The PDK used here is ASAP7 with modified .lib files: the timing, capacitance and power values were changed, while the .lef, .gds and wire RC files are unchanged. All results below are for the modified .lib, and differ from what the original PDK gives.

===== config.mk =====
export PLATFORM = asap7
export DESIGN_NAME = melody_player
export DESIGN_NICKNAME = d
export VERILOG_FILES = /design/src/rtl/melody_pkg.sv /design/src/rtl/tone_gen.sv /design/src/rtl/melody_player.sv
export SDC_FILE = /design/constraint.sdc
export NUM_CORES = 1
export LEC_CHECK = 0
export ABC_AREA = 1
export BUFFER_PORTS_ARGS = -buffer_cell BUFx2_ASAP7_75t_R
export CAP_MARGIN = 15
export CORE_ASPECT_RATIO = 0.9
export CORE_UTILIZATION = 59
export CORNER = TC
export CTS_BUF_LIST = BUFx2_ASAP7_75t_R BUFx4_ASAP7_75t_R BUFx8_ASAP7_75t_R
export DETAILED_ROUTE_END_ITERATION = 8
export PLACE_DENSITY_LB_ADDON = 0.08
export SYNTH_ARGS = -nofsm -noshare
export SYNTH_HDL_FRONTEND = slang
export SYNTH_SLANG_ARGS = --single-unit
export TC_NLDM_LIB_FILES = /design/modified/asap7sc7p5t_AO_RVT_TT_nldm_211120.lib /design/modified/asap7sc7p5t_INVBUF_RVT_TT_nldm_220122.lib /design/modified/asap7sc7p5t_OA_RVT_TT_nldm_211120.lib /design/modified/asap7sc7p5t_SIMPLE_RVT_TT_nldm_211120.lib /design/modified/asap7sc7p5t_SEQ_RVT_TT_nldm_220123.lib

===== constraint.sdc =====
# times in ps, capacitances in fF
create_clock -name sys_CLK -period 1210 [get_ports sys_CLK]
set_input_delay 0 -clock sys_CLK [delete_from_list [all_inputs] [get_ports sys_CLK]]
set_output_delay 0 -clock sys_CLK [all_outputs]
set_load 5 [all_outputs]

===== src/rtl/melody_pkg.sv =====
// Note codes, tone frequencies and the stored melody ROM shared by the melody player.
package melody_pkg;

  typedef logic [4:0] note_t;

  localparam note_t NoteRest = 5'd0;
  localparam note_t NoteC4   = 5'd1;
  localparam note_t NoteD4   = 5'd2;
  localparam note_t NoteE4   = 5'd3;
  localparam note_t NoteF4   = 5'd4;
  localparam note_t NoteG4   = 5'd5;
  localparam note_t NoteA4   = 5'd6;
  localparam note_t NoteB4   = 5'd7;
  localparam note_t NoteC5   = 5'd8;
  localparam note_t NoteD5   = 5'd9;
  localparam note_t NoteE5   = 5'd10;
  localparam note_t NoteF5   = 5'd11;
  localparam note_t NoteG5   = 5'd12;
  localparam note_t NoteA5   = 5'd13;
  localparam note_t NoteB5   = 5'd14;
  localparam note_t NoteC6   = 5'd15;
  localparam note_t NoteD6   = 5'd16;
  localparam note_t NoteE6   = 5'd17;
  localparam note_t NoteF6   = 5'd18;
  localparam note_t NoteG6   = 5'd19;
  localparam note_t NoteA6   = 5'd20;
  localparam note_t NoteB6   = 5'd21;
  localparam note_t NoteEnd  = 5'd31;

  function automatic logic is_tone(input note_t code);
    return (code >= NoteC4) && (code <= NoteB6);
  endfunction

  // Tone frequency table in Hz; non-tone codes map to 0.
  function automatic int unsigned note_freq(input note_t code);
    case (code)
      NoteC4: return 262;  NoteD4: return 294;  NoteE4: return 330;  NoteF4: return 349;
      NoteG4: return 392;  NoteA4: return 440;  NoteB4: return 494;
      NoteC5: return 523;  NoteD5: return 587;  NoteE5: return 659;  NoteF5: return 698;
      NoteG5: return 784;  NoteA5: return 880;  NoteB5: return 988;
      NoteC6: return 1047; NoteD6: return 1175; NoteE6: return 1319; NoteF6: return 1397;
      NoteG6: return 1568; NoteA6: return 1760; NoteB6: return 1976;
      default: return 0;
    endcase
  endfunction

  function automatic int unsigned half_period(input note_t code, input int unsigned clk_hz);
    if (!is_tone(code)) return 0;
    return clk_hz / (2 * note_freq(code));
  endfunction

  function automatic note_t song_note(input int unsigned id, input int unsigned idx);
    note_t n;
    n = NoteEnd;
    case (id)
      0: if (idx < 8) n = NoteA4;
      1: begin
        case (idx)
          0:       n = NoteC4;
          1:       n = NoteRest;
          default: n = NoteEnd;
        endcase
      end
      2: begin
        case (idx)
          0:       n = NoteE4;
          1:       n = NoteE4;
          2:       n = NoteG4;
          3:       n = NoteRest;
          4:       n = NoteC5;
          5:       n = 5'd25; // reserved code, sounds as a rest
          6:       n = NoteB6;
          7:       n = NoteC4;
          default: n = NoteEnd;
        endcase
      end
      default: n = NoteEnd;
    endcase
    return n;
  endfunction

endpackage


===== src/rtl/tone_gen.sv =====
// Square-wave generator: phase counter toggling audio every half-period of the current note.
module tone_gen
  import melody_pkg::*;
#(
  parameter int unsigned CLK_HZ = 100000000
) (
  input  logic       sys_CLK,
  input  logic       rst,
  input  logic [4:0] note,
  input  logic       restart,
  output logic       audio
);

  localparam int unsigned HpMax = half_period(NoteC4, CLK_HZ);
  localparam int unsigned PH_W  = (HpMax > 1) ? $clog2(HpMax) : 1;

  logic [PH_W-1:0] ph_q, ph_d, hp_last;
  logic            audio_q, audio_d;

  always_comb begin
    hp_last = PH_W'(half_period(note, CLK_HZ) - 1);
    ph_d    = ph_q;
    audio_d = audio_q;
    if (restart || !is_tone(note)) begin
      ph_d    = '0;
      audio_d = 1'b0;
    end else if (ph_q == hp_last) begin
      ph_d    = '0;
      audio_d = ~audio_q;
    end else begin
      ph_d = ph_q + PH_W'(1);
    end
  end

  always_ff @(posedge sys_CLK or posedge rst) begin
    if (rst) begin
      ph_q    <= '0;
      audio_q <= 1'b0;
    end else begin
      ph_q    <= ph_d;
      audio_q <= audio_d;
    end
  end

  assign audio = audio_q;

endmodule


===== src/rtl/melody_player.sv =====
// Melody sequencer: play/stop/loop FSM, tempo tick and step counter driving a tone generator.
module melody_player
  import melody_pkg::*;
#(
  parameter int unsigned CLK_HZ    = 100000000,
  parameter int unsigned TEMPO_HZ  = 4,
  parameter int unsigned NUM_SONGS = 4,
  parameter int unsigned SONG_LEN  = 64,
  localparam int unsigned SID_W    = (NUM_SONGS > 1) ? $clog2(NUM_SONGS) : 1,
  localparam int unsigned STEP_W   = (SONG_LEN > 1) ? $clog2(SONG_LEN) : 1
) (
  input  logic              sys_CLK,
  input  logic              rst,
  input  logic              play,
  input  logic [SID_W-1:0]  song_id,
  input  logic              loop_en,
  output logic              audio,
  output logic              busy,
  output logic              done,
  output logic [STEP_W-1:0] step,
  output logic [4:0]        note
);

  localparam int unsigned TICK_DIV = CLK_HZ / TEMPO_HZ;
  localparam int unsigned TICK_W   = (TICK_DIV > 1) ? $clog2(TICK_DIV) : 1;

  localparam logic [TICK_W-1:0] TickLast = TICK_W'(TICK_DIV - 1);
  localparam logic [STEP_W:0]   StepEnd  = (STEP_W + 1)'(SONG_LEN);
  localparam logic [SID_W:0]    IdLimit  = (SID_W + 1)'(NUM_SONGS);

  localparam logic [1:0] StIdle = 2'd0;
  localparam logic [1:0] StPlay = 2'd1;
  localparam logic [1:0] StDone = 2'd2;

  logic [1:0]        state_q, state_d;
  logic [SID_W-1:0]  id_q, id_d;
  logic [STEP_W-1:0] step_q, step_d;
  note_t             note_q, note_d;
  logic [TICK_W-1:0] tick_q, tick_d;
  logic              done_q, done_d;

  logic [STEP_W:0] next_idx;
  note_t           next_note, first_note, loop_note;
  logic            at_end, id_ok, song_chg, restart;

  always_comb begin
    next_idx   = {1'b0, step_q} + {{STEP_W{1'b0}}, 1'b1};
    next_note  = song_note(32'(id_q), 32'(next_idx));
    loop_note  = song_note(32'(id_q), 0);
    first_note = song_note(32'(song_id), 0);
    at_end     = (next_idx == StepEnd) || (next_note == NoteEnd);
    id_ok      = ({1'b0, song_id} < IdLimit);
  end

  // Priority inside PLAY: stop, then song change, then step advance.
  always_comb begin
    state_d  = state_q;
    id_d     = id_q;
    step_d   = step_q;
    note_d   = note_q;
    tick_d   = tick_q;
    done_d   = 1'b0;
    song_chg = 1'b0;
    case (state_q)
      StIdle: begin
        if (play) begin
          id_d   = song_id;
          step_d = '0;
          tick_d = '0;
          if (id_ok) begin
            note_d  = first_note;
            state_d = StPlay;
          end else begin
            state_d = StDone;
            done_d  = 1'b1;
          end
        end
      end
      StPlay: begin
        if (!play) begin
          state_d = StIdle;
        end else if (song_id != id_q) begin
          song_chg = 1'b1;
          id_d     = song_id;
          step_d   = '0;
          tick_d   = '0;
          if (id_ok) begin
            note_d = first_note;
          end else begin
            state_d = StDone;
            done_d  = 1'b1;
          end
        end else if (tick_q == TickLast) begin
          tick_d = '0;
          if (!at_end) begin
            step_d = next_idx[STEP_W-1:0];
            note_d = next_note;
          end else if (loop_en) begin
            step_d = '0;
            note_d = loop_note;
          end else begin
            state_d = StDone;
            done_d  = 1'b1;
          end
        end else begin
          tick_d = tick_q + TICK_W'(1);
        end
      end
      StDone: begin
        if (!play) state_d = StIdle;
      end
      default: state_d = StIdle;
    endcase
  end

  // Phase restarts whenever the tone is not continuing unchanged through this edge.
  assign restart = (state_q != StPlay) || (state_d != StPlay) || (note_d != note_q) || song_chg;

  always_ff @(posedge sys_CLK or posedge rst) begin
    if (rst) begin
      state_q <= StIdle;
      id_q    <= '0;
      step_q  <= '0;
      note_q  <= NoteRest;
      tick_q  <= '0;
      done_q  <= 1'b0;
    end else begin
      state_q <= state_d;
      id_q    <= id_d;
      step_q  <= step_d;
      note_q  <= note_d;
      tick_q  <= tick_d;
      done_q  <= done_d;
    end
  end

  tone_gen #(
    .CLK_HZ (CLK_HZ)
  ) u_tone_gen (
    .sys_CLK (sys_CLK),
    .rst     (rst),
    .note    (note_q),
    .restart (restart),
    .audio   (audio)
  );

  assign busy = (state_q == StPlay);
  assign done = done_q;
  assign step = step_q;
  assign note = note_q;

endmodule


===== asap7_excerpts/config.mk =====
# From asap7/config.mk (excerpt)
# A value set with ?= is a default, which the design's own settings replace.
export DONT_USE_CELLS          = *x1p*_ASAP7* *xp*_ASAP7*
export DONT_USE_CELLS          += SDF* ICG*
export IO_PLACER_H             ?= M4
export IO_PLACER_V             ?= M5
export MIN_ROUTING_LAYER       ?= M2
export MIN_CLK_ROUTING_LAYER   ?= M4
export MAX_ROUTING_LAYER       ?= M7

===== asap7_excerpts/tech.lef =====
# From asap7/lef/asap7_tech_1x_201209.lef (excerpt)
LAYER M1
  TYPE ROUTING ;
  DIRECTION VERTICAL ;
  PITCH 0.036 ;
  WIDTH 0.018 ;
END M1
LAYER M2
  TYPE ROUTING ;
  DIRECTION HORIZONTAL ;
  WIDTH 0.018 ;
  PITCH 0.045 0.036 ;
END M2
LAYER M3
  TYPE ROUTING ;
  DIRECTION VERTICAL ;
  PITCH 0.036 ;
  WIDTH 0.018 ;
END M3
LAYER M4
  TYPE ROUTING ;
  DIRECTION HORIZONTAL ;
  PITCH 0.048 ;
  WIDTH 0.024 ;
END M4
LAYER M5
  TYPE ROUTING ;
  DIRECTION VERTICAL ;
  PITCH 0.048 ;
  WIDTH 0.024 ;
END M5
LAYER M6
  TYPE ROUTING ;
  DIRECTION HORIZONTAL ;
  PITCH 0.064 ;
  WIDTH 0.032 ;
END M6
LAYER M7
  TYPE ROUTING ;
  DIRECTION VERTICAL ;
  PITCH 0.064 ;
  WIDTH 0.032 ;
  TYPE ROUTING ;
  DIRECTION VERTICAL ;
END M7
# From asap7/lef/asap7sc7p5t_28_R_1x_220121a.lef (excerpt)
SITE asap7sc7p5t
  CLASS CORE ;
  SIZE 0.054 BY 0.270 ;
END asap7sc7p5t

===== asap7_excerpts/setRC.tcl =====
# From asap7/setRC.tcl (excerpt)
# kohm/um and fF/um, for estimates until the routed wires are extracted.
set_layer_rc -layer M2 -resistance 4.62311E-02 -capacitance 1.84542E-01
set_layer_rc -layer M3 -resistance 3.63251E-02 -capacitance 1.53955E-01
set_layer_rc -layer M4 -resistance 2.03083E-02 -capacitance 1.89434E-01
set_layer_rc -layer M5 -resistance 1.93005E-02 -capacitance 1.71593E-01
set_layer_rc -layer M6 -resistance 1.18619E-02 -capacitance 1.76146E-01
set_layer_rc -layer M7 -resistance 1.25311E-02 -capacitance 1.47030E-01
set_wire_rc -signal -resistance 3.23151E-02 -capacitance 1.73323E-01
set_wire_rc -clock -resistance 5.13971E-02 -capacitance 1.44549E-01

===== asap7_excerpts/modified/cells.lib =====
/* Modified .lib (not the original ASAP7 values) */
/* An excerpt, not the whole library; the values are the modified ones that the flow read. Cells:
   for some kinds of gate, the type with the most total area after synthesis of the first run. It
   also covers part of the worst setup path after layout of the first run. Delay tables are given
   for some arcs of that path, cut to the rows and columns near its slews and loads. Where several
   tables fit an arc's edges, the slowest sets its delay; tables that set no delay on this path are
   left out. Further tables are examples, with their first few index points only. All files have the
   units and conditions of the first. Everything else is left out. */
/* /design/modified/asap7sc7p5t_AO_RVT_TT_nldm_211120.lib (modified) */
library (asap7sc7p5t_AO_RVT_TT_nldm_211120) {
  delay_model : table_lookup;
  capacitive_load_unit (1,ff);
  leakage_power_unit : "1pW";
  time_unit : "1ps";
  voltage_unit : "1V";
  nom_voltage : 0.7;
  lu_table_template (delay_template_7x7_x1) {
    variable_1 : input_net_transition;
    variable_2 : total_output_net_capacitance;
  }
  cell (AO21x2_ASAP7_75t_R) {
    area : 0.10206;
    pin (Y) {
      direction : output;
      function : "(A1 * A2) + (B)";
      max_capacitance : 92.16;
      timing () {
        related_pin : "A2";
        timing_sense : positive_unate;
        timing_type : combinational;
        cell_fall (delay_template_7x7_x1) {
          index_1 ("5, 10, 20");
          index_2 ("5.76, 11.52, 23.04");
          values ( \
            "19.2889, 25.2283, 36.4403", \
            "20.1655, 26.007, 37.2253", \
            "21.936, 27.8885, 39.1012" \
          );
        }
      }
    }
    pin (A1) {
      direction : input;
      capacitance : 0.600846;
      rise_capacitance : 0.600846;
      fall_capacitance : 0.592667;
    }
    pin (A2) {
      direction : input;
      capacitance : 0.617544;
      rise_capacitance : 0.617544;
      fall_capacitance : 0.61711;
    }
    pin (B) {
      direction : input;
      capacitance : 0.618242;
      rise_capacitance : 0.610422;
      fall_capacitance : 0.618242;
    }
  }
  cell (AOI21x1_ASAP7_75t_R) {
    area : 0.11664;
    leakage_power () {
      value : 143.464;
    }
    pin (Y) {
      direction : output;
      function : "(!A1 * !B) + (!A2 * !B)";
      max_capacitance : 23.04;
    }
    pin (A1) {
      direction : input;
      capacitance : 1.20152;
      rise_capacitance : 1.18674;
      fall_capacitance : 1.20152;
    }
    pin (A2) {
      direction : input;
      capacitance : 1.04035;
      rise_capacitance : 1.04035;
      fall_capacitance : 1.03946;
    }
    pin (B) {
      direction : input;
      capacitance : 1.22512;
      rise_capacitance : 1.22512;
      fall_capacitance : 1.22299;
    }
  }
}
/* /design/modified/asap7sc7p5t_INVBUF_RVT_TT_nldm_220122.lib (modified) */
library (asap7sc7p5t_INVBUF_RVT_TT_nldm_211120) {
  lu_table_template (delay_template_7x7_x1) {
    variable_1 : input_net_transition;
    variable_2 : total_output_net_capacitance;
  }
  cell (BUFx2_ASAP7_75t_R) {
    area : 0.0729;
    leakage_power () {
      value : 85.9484;
    }
    pin (Y) {
      direction : output;
      function : "A";
      max_capacitance : 92.16;
    }
    pin (A) {
      direction : input;
      capacitance : 0.502222;
      rise_capacitance : 0.502222;
      fall_capacitance : 0.502176;
    }
  }
  cell (BUFx6f_ASAP7_75t_R) {
    area : 0.1458;
    pin (Y) {
      direction : output;
      function : "A";
      max_capacitance : 184.32;
      timing () {
        related_pin : "A";
        timing_sense : positive_unate;
        timing_type : combinational;
        cell_rise (delay_template_7x7_x1) {
          index_1 ("10, 20");
          index_2 ("2.88, 5.76");
          values ( \
            "12.6433, 14.504", \
            "15.1886, 17.0418" \
          );
        }
      }
    }
    pin (A) {
      direction : input;
      capacitance : 1.1307;
      rise_capacitance : 1.12959;
      fall_capacitance : 1.1307;
    }
  }
  cell (INVx1_ASAP7_75t_R) {
    area : 0.04374;
    leakage_power () {
      value : 45.5313;
    }
    pin (Y) {
      direction : output;
      function : "!A";
      max_capacitance : 46.08;
    }
    pin (A) {
      direction : input;
      capacitance : 0.750113;
      rise_capacitance : 0.750113;
      fall_capacitance : 0.749773;
    }
  }
  cell (INVx2_ASAP7_75t_R) {
    area : 0.05832;
    pin (Y) {
      direction : output;
      function : "!A";
      max_capacitance : 92.16;
      timing () {
        related_pin : "A";
        timing_sense : negative_unate;
        timing_type : combinational;
        cell_rise (delay_template_7x7_x1) {
          index_1 ("10, 20");
          index_2 ("1.44, 2.88, 5.76");
          values ( \
            "7.617, 10.2924, 15.5855", \
            "10.185, 13.6337, 19.1181" \
          );
        }
      }
    }
    pin (A) {
      direction : input;
      capacitance : 1.4433;
      rise_capacitance : 1.4433;
      fall_capacitance : 1.44185;
    }
  }
}
/* /design/modified/asap7sc7p5t_OA_RVT_TT_nldm_211120.lib (modified) */
library (asap7sc7p5t_OA_RVT_TT_nldm_211120) {
  lu_table_template (delay_template_7x7_x1) {
    variable_1 : input_net_transition;
    variable_2 : total_output_net_capacitance;
  }
  cell (OA21x2_ASAP7_75t_R) {
    area : 0.10206;
    leakage_power () {
      value : 106.693;
    }
    pin (Y) {
      direction : output;
      function : "(A1 * B) + (A2 * B)";
      max_capacitance : 92.16;
    }
    pin (A1) {
      direction : input;
      capacitance : 0.759917;
      rise_capacitance : 0.749589;
      fall_capacitance : 0.759917;
    }
    pin (A2) {
      direction : input;
      capacitance : 0.801301;
      rise_capacitance : 0.799976;
      fall_capacitance : 0.801301;
    }
    pin (B) {
      direction : input;
      capacitance : 0.784536;
      rise_capacitance : 0.784536;
      fall_capacitance : 0.774202;
    }
  }
  cell (OAI21x1_ASAP7_75t_R) {
    area : 0.11664;
    pin (Y) {
      direction : output;
      function : "(!A1 * !A2) + (!B)";
      max_capacitance : 46.08;
      timing () {
        related_pin : "B";
        timing_sense : negative_unate;
        timing_type : combinational;
        when : "(!A1 * A2)";
        cell_fall (delay_template_7x7_x1) {
          index_1 ("5, 10, 20");
          index_2 ("0.72, 1.44");
          values ( \
            "7.65152, 9.66726", \
            "9.12833, 11.0507", \
            "11.5487, 13.9559" \
          );
        }
      }
    }
    pin (A1) {
      direction : input;
      capacitance : 1.52399;
      rise_capacitance : 1.52399;
      fall_capacitance : 1.50296;
    }
    pin (A2) {
      direction : input;
      capacitance : 1.30492;
      rise_capacitance : 1.30492;
      fall_capacitance : 1.30482;
    }
    pin (B) {
      direction : input;
      capacitance : 1.71345;
      rise_capacitance : 1.71051;
      fall_capacitance : 1.71345;
    }
  }
}
/* /design/modified/asap7sc7p5t_SIMPLE_RVT_TT_nldm_211120.lib (modified) */
library (asap7sc7p5t_SIMPLE_RVT_TT_nldm_211120) {
  lu_table_template (delay_template_7x7_x1) {
    variable_1 : input_net_transition;
    variable_2 : total_output_net_capacitance;
  }
  power_lut_template (power_template_7x7_x1) {
    variable_1 : input_transition_time;
    variable_2 : total_output_net_capacitance;
  }
  cell (AND2x4_ASAP7_75t_R) {
    area : 0.1458;
    pin (Y) {
      direction : output;
      function : "(A * B)";
      max_capacitance : 184.32;
      timing () {
        related_pin : "B";
        timing_sense : positive_unate;
        timing_type : combinational;
        cell_rise (delay_template_7x7_x1) {
          index_1 ("10, 20, 40, 80");
          index_2 ("2.88, 5.76");
          values ( \
            "21.7932, 25.6598", \
            "25.2473, 29.1041", \
            "30.5344, 34.4877", \
            "37.557, 41.5494" \
          );
        }
      }
    }
    pin (A) {
      direction : input;
      capacitance : 0.951223;
      rise_capacitance : 0.951223;
      fall_capacitance : 0.93013;
    }
    pin (B) {
      direction : input;
      capacitance : 0.917368;
      rise_capacitance : 0.916469;
      fall_capacitance : 0.917368;
    }
  }
  cell (AND3x1_ASAP7_75t_R) {
    area : 0.08748;
    leakage_power () {
      value : 64.4864;
    }
    pin (Y) {
      direction : output;
      function : "(A * B * C)";
      max_capacitance : 46.08;
    }
    pin (A) {
      direction : input;
      capacitance : 0.548472;
      rise_capacitance : 0.547865;
      fall_capacitance : 0.548472;
    }
    pin (B) {
      direction : input;
      capacitance : 0.514304;
      rise_capacitance : 0.514304;
      fall_capacitance : 0.503224;
    }
    pin (C) {
      direction : input;
      capacitance : 0.51363;
      rise_capacitance : 0.51363;
      fall_capacitance : 0.501528;
    }
  }
  cell (MAJx2_ASAP7_75t_R) {
    area : 0.13122;
    leakage_power () {
      value : 243.835;
    }
    pin (Y) {
      direction : output;
      function : "(A * B) + (A * C) + (B * C)";
      max_capacitance : 92.16;
      timing () {
        related_pin : "A";
        timing_sense : positive_unate;
        timing_type : combinational;
        cell_rise (delay_template_7x7_x1) {
          index_1 ("5, 10");
          index_2 ("1.44, 2.88, 5.76");
          values ( \
            "17.0091, 20.0273, 25.152", \
            "18.1669, 21.1791, 26.3035" \
          );
        }
      }
    }
    pin (A) {
      direction : input;
      capacitance : 0.770927;
      rise_capacitance : 0.770458;
      fall_capacitance : 0.770927;
    }
    pin (B) {
      direction : input;
      capacitance : 1.45475;
      rise_capacitance : 1.44321;
      fall_capacitance : 1.45475;
    }
    pin (C) {
      direction : input;
      capacitance : 1.23712;
      rise_capacitance : 1.23712;
      fall_capacitance : 1.23605;
    }
  }
  cell (NAND2x1_ASAP7_75t_R) {
    area : 0.08748;
    leakage_power () {
      value : 101.271;
    }
    pin (Y) {
      direction : output;
      function : "(!A) + (!B)";
      max_capacitance : 46.08;
      timing () {
        related_pin : "B";
        timing_sense : negative_unate;
        timing_type : combinational;
        cell_fall (delay_template_7x7_x1) {
          index_1 ("10, 20, 40");
          index_2 ("1.44, 2.88");
          values ( \
            "6.37019, 8.93699", \
            "8.12746, 11.0023", \
            "10.4775, 14.3636" \
          );
        }
      }
      internal_power () {
        related_pin : "B";
        rise_power (power_template_7x7_x1) {
          index_1 ("5, 10");
          index_2 ("0.72, 1.44");
          values ( \
            "0.222979, 0.231849", \
            "0.214207, 0.221157" \
          );
        }
      }
    }
    pin (A) {
      direction : input;
      capacitance : 1.14861;
      rise_capacitance : 1.14861;
      fall_capacitance : 1.10661;
    }
    pin (B) {
      direction : input;
      capacitance : 1.14878;
      rise_capacitance : 1.14706;
      fall_capacitance : 1.14878;
    }
  }
  cell (NOR2x1_ASAP7_75t_R) {
    area : 0.08748;
    leakage_power () {
      value : 91.9103;
    }
    pin (Y) {
      direction : output;
      function : "(!A * !B)";
      max_capacitance : 46.08;
    }
    pin (A) {
      direction : input;
      capacitance : 1.02139;
      rise_capacitance : 0.983018;
      fall_capacitance : 1.02139;
    }
    pin (B) {
      direction : input;
      capacitance : 1.03752;
      rise_capacitance : 1.03752;
      fall_capacitance : 1.035;
    }
  }
  cell (NOR2x2_ASAP7_75t_R) {
    area : 0.1458;
    pin (Y) {
      direction : output;
      function : "(!A * !B)";
      max_capacitance : 92.16;
      timing () {
        related_pin : "B";
        timing_sense : negative_unate;
        timing_type : combinational;
        cell_rise (delay_template_7x7_x1) {
          index_1 ("5, 10, 20, 40");
          index_2 ("1.44, 2.88");
          values ( \
            "7.34438, 9.90062", \
            "8.70404, 11.3286", \
            "10.9368, 14.0888", \
            "13.924, 18.0362" \
          );
        }
      }
    }
    pin (A) {
      direction : input;
      capacitance : 1.96941;
      rise_capacitance : 1.89989;
      fall_capacitance : 1.96941;
    }
    pin (B) {
      direction : input;
      capacitance : 2.09185;
      rise_capacitance : 2.09185;
      fall_capacitance : 2.08439;
    }
  }
  cell (OR3x1_ASAP7_75t_R) {
    area : 0.08748;
    leakage_power () {
      value : 66.187;
    }
    pin (Y) {
      direction : output;
      function : "(A) + (B) + (C)";
      max_capacitance : 46.08;
      timing () {
        related_pin : "A";
        timing_sense : positive_unate;
        timing_type : combinational;
        cell_rise (delay_template_7x7_x1) {
          index_1 ("5, 10");
          index_2 ("0.72, 1.44, 2.88");
          values ( \
            "12.9056, 15.874, 21.5153", \
            "14.531, 17.4939, 23.144" \
          );
        }
      }
    }
    pin (A) {
      direction : input;
      capacitance : 0.739386;
      rise_capacitance : 0.739386;
      fall_capacitance : 0.736765;
    }
    pin (B) {
      direction : input;
      capacitance : 0.691328;
      rise_capacitance : 0.677179;
      fall_capacitance : 0.691328;
    }
    pin (C) {
      direction : input;
      capacitance : 0.691685;
      rise_capacitance : 0.676216;
      fall_capacitance : 0.691685;
    }
  }
  cell (TIEHIx1_ASAP7_75t_R) {
    area : 0.04374;
    leakage_power () {
      value : 0.94698;
    }
    pin (H) {
      direction : output;
      function : "1";
    }
  }
  cell (XOR2x2_ASAP7_75t_R) {
    area : 0.16038;
    leakage_power () {
      value : 222.544;
    }
    pin (Y) {
      direction : output;
      function : "(A * !B) + (!A * B)";
      max_capacitance : 92.16;
      timing () {
        related_pin : "A";
        timing_sense : positive_unate;
        timing_type : combinational;
        when : "!B";
        cell_fall (delay_template_7x7_x1) {
          index_1 ("5, 10");
          index_2 ("1.44, 2.88");
          values ( \
            "15.4438, 17.5845", \
            "16.2627, 18.4007" \
          );
        }
      }
      internal_power () {
        related_pin : "B";
        when : "!A";
        rise_power (power_template_7x7_x1) {
          index_1 ("5, 10, 20");
          index_2 ("1.44, 2.88");
          values ( \
            "0.291147, 0.300252", \
            "0.287026, 0.296634", \
            "0.282928, 0.291483" \
          );
        }
      }
    }
    pin (A) {
      direction : input;
      capacitance : 1.01292;
      rise_capacitance : 0.923062;
      fall_capacitance : 1.01292;
    }
    pin (B) {
      direction : input;
      capacitance : 1.06923;
      rise_capacitance : 1.06923;
      fall_capacitance : 1.06077;
    }
  }
}
/* /design/modified/asap7sc7p5t_SEQ_RVT_TT_nldm_220123.lib (modified) */
library (asap7sc7p5t_SEQ_RVT_TT_nldm_220123) {
  lu_table_template (delay_template_7x7) {
    variable_1 : input_net_transition;
    variable_2 : total_output_net_capacitance;
  }
  power_lut_template (passive_power_template_7x1) {
    variable_1 : input_transition_time;
  }
  cell (DFFASRHQNx1_ASAP7_75t_R) {
    area : 0.37908;
    leakage_power () {
      value : 352.037;
    }
    pin (QN) {
      direction : output;
      function : "IQN";
      max_capacitance : 46.08;
      timing () {
        related_pin : "CLK";
        timing_sense : non_unate;
        timing_type : rising_edge;
        cell_fall (delay_template_7x7) {
          index_1 ("5, 10, 20");
          index_2 ("0.72, 1.44, 2.88");
          values ( \
            "35.0519, 38.9491, 45.0348", \
            "36.1986, 40.1048, 46.1934", \
            "38.4481, 42.3553, 48.4452" \
          );
        }
      }
    }
    pin (CLK) {
      direction : input;
      capacitance : 0.499931;
      rise_capacitance : 0.499931;
      fall_capacitance : 0.497984;
      internal_power () {
        when : "(!D * !RESETN * !SETN * !QN)";
        rise_power (passive_power_template_7x1) {
          index_1 ("5, 10");
          values ( \
            "0.315077, 0.311647" \
          );
        }
      }
    }
    pin (D) {
      direction : input;
      capacitance : 0.606613;
      rise_capacitance : 0.606613;
      fall_capacitance : 0.603455;
    }
    pin (RESETN) {
      direction : input;
      capacitance : 0.798973;
      rise_capacitance : 0.798973;
      fall_capacitance : 0.79631;
    }
    pin (SETN) {
      direction : input;
      capacitance : 1.16581;
      rise_capacitance : 1.16342;
      fall_capacitance : 1.16581;
    }
    ff (IQN,IQNN) {
      clear : "!SETN";
      clocked_on : "CLK";
      next_state : "!D";
      preset : "!RESETN";
    }
  }
}

Results with the modified .lib:
The excerpt's cells in the synthesized netlist of the first run
{"cell": "DFFASRHQNx1", "n": 57, "total_area_um2": 21.608}
{"cell": "XOR2x2", "n": 133, "total_area_um2": 21.331}
{"cell": "NAND2x1", "n": 236, "total_area_um2": 20.645}
{"cell": "AOI21x1", "n": 170, "total_area_um2": 19.829}
{"cell": "NOR2x1", "n": 133, "total_area_um2": 11.635}
{"cell": "INVx1", "n": 204, "total_area_um2": 8.923}
{"cell": "AND3x1", "n": 63, "total_area_um2": 5.511}
{"cell": "NOR2x2", "n": 25, "total_area_um2": 3.645}
{"cell": "BUFx2", "n": 42, "total_area_um2": 3.062}
{"cell": "OA21x2", "n": 28, "total_area_um2": 2.858}
{"cell": "BUFx6f", "n": 11, "total_area_um2": 1.604}
{"cell": "OAI21x1", "n": 11, "total_area_um2": 1.283}
{"cell": "OR3x1", "n": 11, "total_area_um2": 0.962}
{"cell": "MAJx2", "n": 6, "total_area_um2": 0.787}
{"cell": "INVx2", "n": 11, "total_area_um2": 0.642}
{"cell": "AO21x2", "n": 5, "total_area_um2": 0.510}
{"cell": "TIEHIx1", "n": 1, "total_area_um2": 0.044}
{"cell": "types not in the excerpt (28)", "n": 456, "total_area_um2": 51.759}
{"cell": "total", "n": 1603, "total_area_um2": 176.637}

Worst setup path after layout of the first run, arc by arc
Loads are pin plus wire capacitance. Wire resistance can move a delay away from a plain table lookup.
{"block": "layout_path_start", "path_kind": "flip-flop to flip-flop", "launch_clock_arrival_ps": 48.2}
{"cell": "DFFASRHQNx1", "pins": "CLK to QN", "edges": "rise to fall", "input_wire_delay_ps": 0.0, "input_slew_ps": 18.0, "load_cap_fF": 1.20, "arc_delay_ps": 40.5, "out_arrival_ps": 88.7}
{"cell": "BUFx6f", "pins": "A to Y", "edges": "fall to fall", "input_wire_delay_ps": 0.1, "input_slew_ps": 16.9, "load_cap_fF": 10.60, "arc_delay_ps": 19.2, "out_arrival_ps": 108.0}
{"cell": "INVx5", "pins": "A to Y", "edges": "fall to rise", "input_wire_delay_ps": 0.9, "input_slew_ps": 14.3, "load_cap_fF": 4.48, "arc_delay_ps": 9.5, "out_arrival_ps": 118.5}
{"cell": "BUFx6f", "pins": "A to Y", "edges": "rise to rise", "input_wire_delay_ps": 0.3, "input_slew_ps": 11.4, "load_cap_fF": 4.22, "arc_delay_ps": 13.7, "out_arrival_ps": 132.4}
{"cell": "AOI21x1", "pins": "A2 to Y", "edges": "rise to fall", "input_wire_delay_ps": 0.3, "input_slew_ps": 8.5, "load_cap_fF": 2.64, "arc_delay_ps": 8.3, "out_arrival_ps": 141.0}
{"cell": "NAND2x1", "pins": "B to Y", "edges": "fall to rise", "input_wire_delay_ps": 0.2, "input_slew_ps": 13.8, "load_cap_fF": 1.26, "arc_delay_ps": 8.5, "out_arrival_ps": 149.7}
{"cell": "NAND2x1", "pins": "B to Y", "edges": "rise to fall", "input_wire_delay_ps": 0.1, "input_slew_ps": 11.1, "load_cap_fF": 2.01, "arc_delay_ps": 7.5, "out_arrival_ps": 157.3}
{"cell": "AOI21x1", "pins": "A1 to Y", "edges": "fall to rise", "input_wire_delay_ps": 0.2, "input_slew_ps": 10.3, "load_cap_fF": 1.82, "arc_delay_ps": 9.1, "out_arrival_ps": 166.6}
{"cell": "AOI21x1", "pins": "A2 to Y", "edges": "rise to fall", "input_wire_delay_ps": 0.1, "input_slew_ps": 14.1, "load_cap_fF": 3.56, "arc_delay_ps": 10.6, "out_arrival_ps": 177.4}
{"cell": "INVx2", "pins": "A to Y", "edges": "fall to rise", "input_wire_delay_ps": 0.3, "input_slew_ps": 17.0, "load_cap_fF": 3.30, "arc_delay_ps": 13.3, "out_arrival_ps": 190.9}
{"cell": "NOR2x2", "pins": "B to Y", "edges": "rise to fall", "input_wire_delay_ps": 0.4, "input_slew_ps": 17.1, "load_cap_fF": 3.51, "arc_delay_ps": 13.2, "out_arrival_ps": 204.5}
{"cell": "INVx2", "pins": "A to Y", "edges": "fall to rise", "input_wire_delay_ps": 0.2, "input_slew_ps": 16.0, "load_cap_fF": 1.42, "arc_delay_ps": 9.1, "out_arrival_ps": 213.8}
{"cell": "[70 not listed]"}
{"cell": "INVx2", "pins": "A to Y", "edges": "rise to fall", "input_wire_delay_ps": 0.2, "input_slew_ps": 9.8, "load_cap_fF": 1.92, "arc_delay_ps": 7.4, "out_arrival_ps": 1154.1}
{"cell": "NAND2x1", "pins": "B to Y", "edges": "fall to rise", "input_wire_delay_ps": 0.1, "input_slew_ps": 8.3, "load_cap_fF": 3.18, "arc_delay_ps": 12.0, "out_arrival_ps": 1166.2}
{"cell": "AND2x4", "pins": "B to Y", "edges": "rise to rise", "input_wire_delay_ps": 0.2, "input_slew_ps": 22.2, "load_cap_fF": 1.93, "arc_delay_ps": 24.5, "out_arrival_ps": 1190.9}
{"cell": "OAI21x1", "pins": "B to Y", "edges": "rise to fall", "input_wire_delay_ps": 0.2, "input_slew_ps": 10.4, "load_cap_fF": 0.75, "arc_delay_ps": 9.3, "out_arrival_ps": 1200.4}
{"cell": "AO21x1", "pins": "A1 to Y", "edges": "fall to fall", "input_wire_delay_ps": 0.1, "input_slew_ps": 10.8, "load_cap_fF": 1.28, "arc_delay_ps": 14.0, "out_arrival_ps": 1214.4}
{"cell": "XOR2x2", "pins": "A to Y", "edges": "fall to fall", "input_wire_delay_ps": 0.2, "input_slew_ps": 8.1, "load_cap_fF": 1.94, "arc_delay_ps": 16.5, "out_arrival_ps": 1231.1}
{"cell": "AO21x1", "pins": "A1 to Y", "edges": "fall to fall", "input_wire_delay_ps": 0.5, "input_slew_ps": 8.4, "load_cap_fF": 1.98, "arc_delay_ps": 15.1, "out_arrival_ps": 1246.6}
{"cell": "AO21x1", "pins": "A2 to Y", "edges": "fall to fall", "input_wire_delay_ps": 0.2, "input_slew_ps": 11.1, "load_cap_fF": 0.67, "arc_delay_ps": 12.1, "out_arrival_ps": 1258.9}
{"cell": "AO21x2", "pins": "A1 to Y", "edges": "fall to fall", "input_wire_delay_ps": 0.1, "input_slew_ps": 5.6, "load_cap_fF": 1.44, "arc_delay_ps": 14.4, "out_arrival_ps": 1273.3}
{"cell": "AO21x2", "pins": "A2 to Y", "edges": "fall to fall", "input_wire_delay_ps": 0.1, "input_slew_ps": 6.9, "load_cap_fF": 7.42, "arc_delay_ps": 20.7, "out_arrival_ps": 1294.2}
{"cell": "BUFx12f", "pins": "A to Y", "edges": "fall to fall", "input_wire_delay_ps": 1.4, "input_slew_ps": 20.0, "load_cap_fF": 15.45, "arc_delay_ps": 19.0, "out_arrival_ps": 1314.6}
{"cell": "NOR2x2", "pins": "B to Y", "edges": "fall to rise", "input_wire_delay_ps": 1.7, "input_slew_ps": 13.0, "load_cap_fF": 0.82, "arc_delay_ps": 8.2, "out_arrival_ps": 1324.4}
{"block": "layout_path_end", "t_arrival_ps": 1324.5, "required_time_ps": 1247.6, "slack_ps": -77.0}

Results with the modified .lib:
==> results of run 1 <==
-- worst max-delay path by stage --
stage / from / end / slack (ps) / depth (start not counted)
6_report: note[1] / u_tone_gen.ph_q[9] / -77 / 93
4_1_cts: note[1] / u_tone_gen.ph_q[12] / -51 / 95
5_1_grt: note[1] / u_tone_gen.ph_q[7] / -113 / 95
3_3_place_gp: note[2] / u_tone_gen.ph_q[10] / -78 / 90
3_5_place_dp: note[2] / u_tone_gen.ph_q[12] / -92 / 91
2_1_floorplan: note[2] / u_tone_gen.ph_q[10] / -106 / 88
-- area by class of cell --
class,count,area share
Tap cell,120,0.01543
Clock buffer,9,0.004049
Inverter,225,0.04724
Tie cell,60,0.01157
Sequential cell,57,0.09526
Clock inverter,7,0.002700
Timing Repair Buffer,506,0.2043
Multi-Input combinational cell,1252,0.6195
-- routing by layer --
layer	GRT usage	share of wire
M2	0.3399	0.32
M3	0.3483	0.53
M4	0.03691	0.13
M5	0.02842	0.025
M6	0	0.00062
M7	0	0
-- worst max-delay path, delay by kind of cell (launching register included) --
family	cells	cell delay, ps
and+or+nand+nor	25	275
DFF	1	41
adders and majority gates	1	23
buffers and inverters	22	299
AOI/OAI and AO/OA	36	428
xor gates and xnor gates	9	181
-- synthesized netlist by cell type (18+ instances only) --
library cell,number,area (um^2)
INVx1,204,8.923
NOR2x2,25,3.645
NAND2x1,236,20.65
NAND3x1,41,6.576
AO21x1,215,18.81
AND2x2,34,2.974
NOR2x1,133,11.63
XNOR2x2,19,3.047
BUFx2,42,3.062
NAND2x2,20,2.916
DFFASRHQNx1,57,21.61
OA21x2,28,2.858
AOI21x1,170,19.83
AOI211x1,18,3.149
AND3x1,63,5.511
XOR2x2,133,21.33
-- registers in the layout (all words and copies together) (netlist names) --
signal            cells
done                  1
state_q               2
u_tone_gen.audio      1
u_tone_gen.ph_q      18
id_q                  2
note                  5
step                  3
tick_q               25
-- timing repair --
item	in CTS	in global routing
hold buffers	4	0
setup buffers	38	22
pin swaps	39	33
resized for setup	36	13
endpoints found under the hold margin	22	0
endpoints found under the setup margin	19	19
-- metrics by stage --
stage,std cells,TNS [ps],setup WS (ps),utilization
finish,2236,-1434,-76.95,0.7694
global route,2236,-2121,-113.1,0.7694
CTS,2214,-951.1,-51.30,0.7610
detailed placement,2156,-1651,-92.38,0.7378
global placement,2156,-1385,-77.78,0.7378
floorplan,1661,-1849,-106.0,-
-- logic make-up after synthesis --
family,Yosys count
flops,57
compound gates,493
other cells,2
fa+ha+maj,6
xor+xnor,157
buf+inv,292
simple gates,596
==> results.md, run 1 <==
* Share of layout cells above drive strength 1 at 0.4201
* Port bufs at 16
* TritonCTS buffer count at 9
* Avg Inst Size Synth at 0.1102 um^2
* Max_cap viols at 0
* Commonest non-fill, non-tap cell in the layout: BUFx3
* Mapped cell area at around 180 um^2
* Placer congestion estimate at ~0.66
* P&R area growth vs syn at 28.42%
* First-pass GRT wire length at around 7.4 mm
* Fin crit share at 1.064
* Worst slew pin tran at around 150 ps
* Wire length on M3 at around 2.6 mm
* Vias per inst at 7.222
* Worst hold start: song_id[1]
* Wirelength per Cell at ~2.2 um
* Final Critical Period at ~1300 ps
* Sequential cell area at between 20 and 25 um^2
* CP Launch Type: flop
* Worst-path clk slew at 19 ps
* Synth Register Bits at 57
* Mapped Cells at ~1600
* CP max stage delay at between 40 and 50 ps
* Main combinational cell family by area after synthesis: simple AND/OR/NAND/NOR gates
* Worst skew pair latency at roughly 50 ps
* DIE WIDTH at a little over 20 um
* # DRC at 0
* Main synth FF type: DFFASRHQNx1
* Failing checks: negative setup slack
* Reg-to-reg slack, setup at -77 ps
* R2r startpoint: note[1]
* Core Box Area at between 200 and 300 um^2
* Htree depth at 3
* XOR/XNOR share of the synthesized area at 0.1430
* Clk sinks at between 50 and 60
* Fraction of registers with async set/reset at 1.000
* Number of global-route vias before repair at ~14000
* Die ar. at between 300 and 400 um^2
* M4 routed WL at approximately 640 um
* Placed cell area at 217.5 um^2
* Fmax at just under 800 MHz
* Via Count at ~16000
* Crit-path max FO at 8
* Max-slew headroom at 0.5203
* Outcome: complete, but fails checks
* Fin Clk Skew at ~4.7 ps
* Final worst slack at -76.95 ps
* Critical Path Sink Type: flop
* IO Count at 20
* HPWL Detailed at a little over 4 mm
* Post-synthesis adder-cell area fraction at 0.004457
* Final Setup Violations at 19
* Gr usage total at 0.1564
* Sequential element share of the synthesized area at 0.1223
* Synth warn at 1
* Most Frequent Cell on Critical Path: AOI21x1
* Post-synthesis simple-gate area fraction at 0.3308
* Initial Util at 0.5992
* RSZ-0062 raised after global routing: yes
* Die height at about 18 um
* CP max stage cell: DFFASRHQNx1
* Hold Path Stages at 4
* Cell Rows at 60
* Max Root-Sink Buffers at 2
* Slew Viols, Final at 0
* R2R cell count at 93
* Data arrival, critical path at about 1300 ps
* WHS at about 2.6 ps
* Fill cells at 1612
* Routed Antenna Nets at 0
* Total iterations of the first detailed-routing run at 4
* Hold WC Path Type: in2reg
* Final Hold Viols at 0
* Most frequent cells in the layout: BUFx3 (446), NAND2x1 (220), AO21x1 (201)
* Post-synthesis compound-gate area fraction at 0.3043
* Hold Path Sink: id_q[1]
* Gr ovfl total at 0
* Clock root buffer master: BUFx4
* Largest net degree at the start of global routing at slightly below 60
* DR iter-0 viols at around 270
* Wl on M2 at approximately 1.5 mm
* Distinct cells, synth at 45
* Kind of critical path: reg2reg
* CTS tree: built
* WP data required at 1248 ps
* Final instance area at 226.8 um^2
* # nets final at 2117
* Multi-input logic area at 140.5 um^2
* N_diodes at 0
* Worst reg2reg endpoint: u_tone_gen.ph_q[9]
* Post-Route WL at 4.876 mm
Power of run 1 is left out: the tool's default activity adds up to more than one toggle a clock period on the data nets, which glitch-free logic cannot reach.
==> run 2: changes to the inputs <==
- CORE_UTILIZATION: 59 -> 35
- TNS_END_PERCENT: default -> 10
Results with the modified .lib:
==> results.md, run 2 (same netlist as run 1, synthesis figures left out) <==
* Clock root buffer master: BUFx8
* Total iterations of the first detailed-routing run at 4
* Max-slew headroom at 0.3221
* Failing checks: negative hold slack, negative setup slack
* Final worst slack at -72.17 ps
* Commonest non-fill, non-tap cell in the layout: BUFx3
* CP max stage delay at between 40 and 50 ps
* WHS at -7.838 ps
* Initial Util at 0.3546
* Worst skew pair latency at slightly above 40 ps
* Htree depth at 3
* Port bufs at 16
* Final Hold Viols at 4
* IO Count at 20
* Worst reg2reg endpoint: u_tone_gen.ph_q[6]
* Routed Antenna Nets at 0
* Clk sinks at 57
* DIE WIDTH at approximately 26 um
* Kind of critical path: reg2reg
* Worst slew pin tran at around 220 ps
* Max Root-Sink Buffers at 2
* N_diodes at 0
* HPWL Detailed at ~4.6 mm
* Share of layout cells above drive strength 1 at 0.4192
* Vias per inst at slightly above 7
* First-pass GRT wire length at 8.094 mm
* Largest register FFs at 25
* Most flop-heavy register: tick_q
* Gr usage total at 0.1100
* Crit-path max FO at 6
* Placed cell area at 220.6 um^2
* WP data required at roughly 1200 ps
* Worst Setup SP: note[2]
* Outcome: complete, but fails checks
* Most frequent cells in the layout: BUFx3 (429), NAND2x1 (224), AO21x1 (199)
* Bufs and invs on worst path at 17
* Util after Layout at 0.4604
* Fill cells at about 2900
* Final instance area at between 200 and 250 um^2
* RSZ-0062 raised after global routing: yes
* R2R cell count at between 80 and 90
* TritonCTS buffer count at 9
* # DRC at 0
* Wirelength per Cell at about 2.4 um
* Reg-to-reg slack, setup at -72 ps
* CP Launch Type: flop
* Number of global-route vias before repair at approximately 14000
* Worst-path clk slew at roughly 11 ps
* Fmax at 779.9 MHz
* Hold WC Path Type: in2async
* Die height at 23.31 um
* Placer congestion estimate at roughly 0.63
* R2r startpoint: note[2]
* CTS tree: built
* Crit-path leading delay family: compound AO/OA/AOI/OAI gates
* Core Box Area at around 500 um^2
* Crit path to: u_tone_gen.ph_q[6]
* Largest net degree at the start of global routing at slightly below 60
* Most Frequent Cell on Critical Path: AOI21x1
* DR iter-0 viols at 253
* Data arrival, critical path at between 1000 and 1500 ps
* Via Count at between 15000 and 20000
* P&R area growth vs syn at 29.83%
* Critical path depth at 89
* Cell Rows at ~80
* # nets final at between 2000 and 2500
* Max_cap viols at 0
* Post-Route WL at 5.487 mm
* Gr ovfl total at 0
* Critical Path Sink Type: flop
* CP max stage cell: DFFASRHQNx1
* Slew Viols, Final at 0
* Fin crit share at 1.060
* Final Setup Violations at 19
* Final Critical Period at 1282 ps
* Die ar. at around 600 um^2
* Fin Clk Skew at approximately 3.4 ps
## run 2: cell types whose count changed in the layout (fill, tap and decap cells not counted), sizes merged
cell / delta
BUF: -1
INV: -6
## run 2: layer usage
layer	share of wire	global-route usage	routed length, um	vias to the layer above
M1	-	-	-	6212
M2	0.46	0.2971	2504	9015
M3	0.46	0.2088	2505	739
M4	0.082	0.02060	452	28
M5	0.0046	0.005783	25	0
M6	0	0	0	0
M7	0	0	0	-
## run 2: repair_timing
action	4_1_cts	5_1_grt
pin swaps	46	47
cloned	1	0
endpoints found under the hold margin	2	0
hold buffers	2	0
setup endpoints to repair	19	19
setup buffers	23	20
gates resized for setup	45	14
## run 2: worst min-delay path by stage
stage | endpoint | slack (ps) | cells past startpoint | from
after floorplan | state_q[1] | 28 | 2 | play
after global placement | state_q[1] | 32 | 2 | play
after detailed placement | state_q[1] | 31 | 2 | play
after CTS | u_tone_gen.ph_q[8] | 4 | 3 | rst
after global routing | u_tone_gen.ph_q[8] | 0.3 | 3 | rst
final | u_tone_gen.ph_q[8] | -8 | 3 | rst
## run 2: area by class of cell
type | instances | area, um^2 | share of cell area
clock buffer | 12 | 1.895 | 0.008265
timing repair buffer | 502 | 47.27 | 0.2061
inverter | 225 | 10.72 | 0.04673
tap | 156 | 4.549 | 0.01984
multi-input combinational | 1252 | 140.6 | 0.6131
clock inverter | 1 | 0.05832 | 0.0002543
tie | 60 | 2.624 | 0.01144
sequential | 57 | 21.61 | 0.09422
## run 2: worst register-to-register path, delay by kind of cell (launching register included)
family | cells | stage delay, ps
simple gates | 24 | 294
compound gates | 41 | 545
buf+inv | 17 | 266
flops | 1 | 41
xor+xnor | 7 | 122
## run 2: metrics by stage
step	TNS (ps)	instances	setup WS, ps
after floorplan	-1857	1661	-106.7
after CTS	-1097	2245	-59.61
after detailed placement	-1548	2206	-84.48
after global routing	-2054	2265	-110.8
after global placement	-1471	2206	-80.29
final	-1300	2265	-72.17
Power of run 2 is left out for the same reason.
==> run 3: changes to the inputs <==
- PLACE_DENSITY: default -> 0.52
- PLACE_DENSITY_LB_ADDON: 0.08 -> default
Results with the modified .lib:
==> results.md, run 3 (same netlist as run 1, synthesis figures left out) <==
* Outcome: complete, but fails checks
* Failing checks: negative setup slack
* Worst-path clk slew at between 10 and 15 ps
* Post-Route WL at approximately 5 mm
* Placer congestion estimate at 0.6331
* Critical path depth at 93
* Fin crit share at 1.054
* TritonCTS buffer count at 9
* R2r startpoint: note[1]
* Htree depth at 3
* Die ar. at around 600 um^2
* DIE WIDTH at approximately 26 um
* Bufs and invs on worst path at 17
* Kind of critical path: reg2reg
* Clk sinks at 57
* Hold WC Path Type: in2async
* CP Launch Type: flop
* Final Hold Viols at 0
* RSZ-0062 raised after global routing: yes
* Layout Cells excl Fill at about 2300
* Crit-path max FO at 8
* Wirelength per Cell at between 2 and 2.5 um
* Final Setup Violations at 19
* Routed Antenna Nets at 0
* Slew Viols, Final at 0
* First-pass GRT wire length at slightly below 8 mm
* Number of global-route vias before repair at about 14000
* Crit-path leading delay family: compound AO/OA/AOI/OAI gates
* Max-slew headroom at 0.4388
* Worst Setup SP: note[1]
* Wl on M2 at around 2.2 mm
* Final worst slack at -65.68 ps
* Share of layout cells above drive strength 1 at 0.4221
* Critical Path Sink Type: flop
* Vias per inst at around 7
* Port bufs at 16
* Clock root buffer master: BUFx8
* Total negative slack at -1191 ps
* Data arrival, critical path at approximately 1300 ps
* Max Root-Sink Buffers at 2
* Most frequent cells in the layout: BUFx3 (437), NAND2x1 (213), AO21x1 (198)
* Cell Rows at a little under 80
* Crit path to: u_tone_gen.ph_q[8]
* Fmax at about 780 MHz
* DP Worst Slack at -91.72 ps
* Worst skew pair latency at between 40 and 50 ps
* N_diodes at 0
* IO Count at 20
* Commonest non-fill, non-tap cell in the layout: BUFx3
* R2R cell count at 93
* Worst reg2reg endpoint: u_tone_gen.ph_q[8]
* Reg-to-reg slack, setup at -66 ps
* Worst slew pin tran at 179.6 ps
* # DRC at 0
* Gr usage total at 0.1035
* Core Box Area at between 400 and 500 um^2
* Via Count at about 16000
* Max_cap viols at 0
* Wire length on M3 at 2.400 mm
* DR iter-0 viols at 182
* CP max stage delay at 40 ps
* Final Critical Period at ~1300 ps
* M4 routed WL at about 540 um
* Fin Clk Skew at approximately 3.1 ps
* Gr ovfl total at 0
* CTS tree: built
* Placed Instances at 2196
* Most Frequent Cell on Critical Path: AOI21x1
* WP data required at around 1200 ps
* # nets final at around 2100
* Total iterations of the first detailed-routing run at 5
* Most flop-heavy register: tick_q
* Die height at 23.31 um
* Initial Util at 0.3546
* Largest net degree at the start of global routing at 58
* WHS at 5.931 ps
* Largest register FFs at 25
* CP max stage cell: DFFASRHQNx1
* P&R area growth vs syn at 30.10%
* HPWL Detailed at 4.285 mm
run 3: cell types whose count changed in the layout (fill, tap and decap cells not counted), sizes merged:
| cell | previous run | this run |
|---|---|---|
| INV | 226 | 230 |
| BUF | 514 | 519 |
run 3: area by class of cell:
class	count	area, um^2
Multi-Input combinational cell	1252	140.7
Tie cell	60	2.624
Tap cell	156	4.549
Timing Repair Buffer	508	47.44
Clock buffer	11	1.823
Inverter	225	10.67
Sequential cell	57	21.61
Clock inverter	5	0.3645
Fill cell	2707	268.3
run 3: worst register-to-register path: cells and delay by family, from the launching register on:
family | cells | stage delay (ps)
XOR/XNOR | 8 | 152
buffers and inverters | 17 | 261
flip-flops | 1 | 40
AND/OR/NAND/NOR | 29 | 319
AO/OA/AOI/OAI | 39 | 489
run 3: worst min path at each step:
stage / from / to / depth (start not counted)
after CTS: song_id[0] / id_q[0] / 4
after global placement: play / state_q[1] / 2
after detailed placement: play / state_q[1] / 2
after global routing: rst / u_tone_gen.ph_q[5] / 3
after floorplan: play / state_q[1] / 2
final: rst / u_tone_gen.ph_q[5] / 3
run 3: what timing repair did:
item                                    4_1_cts  5_1_grt
pin swaps                                    88       53
setup buffers                                51        9
hold endpoints to repair                      2        0
endpoints found under the setup margin       19       19
resized for setup                            49       11
hold buffers                                  2        0
cloned                                        0        0
run 3: stage by stage:
| stage | instance area (um^2) | utilization |
|---|---|---|
| 5_1_grt | 229.8 | 0.4614 |
| 3_5_place_dp | 219.3 | 0.4403 |
| 6_report | 229.8 | 0.4614 |
| 3_3_place_gp | 219.3 | 0.4403 |
| 4_1_cts | 228.4 | 0.4586 |
| 2_1_floorplan | 180.5 | - |
run 3: routing by layer:
layer,vias up,global-route usage,share of wire
M1,6229,-,-
M3,807,0.2030,0.47
M2,8783,0.2634,0.42
M6,0,0,0
M7,-,0,0
M5,0,0.01000,0.012
M4,51,0.02437,0.10
Power of run 3 is left out for the same reason.
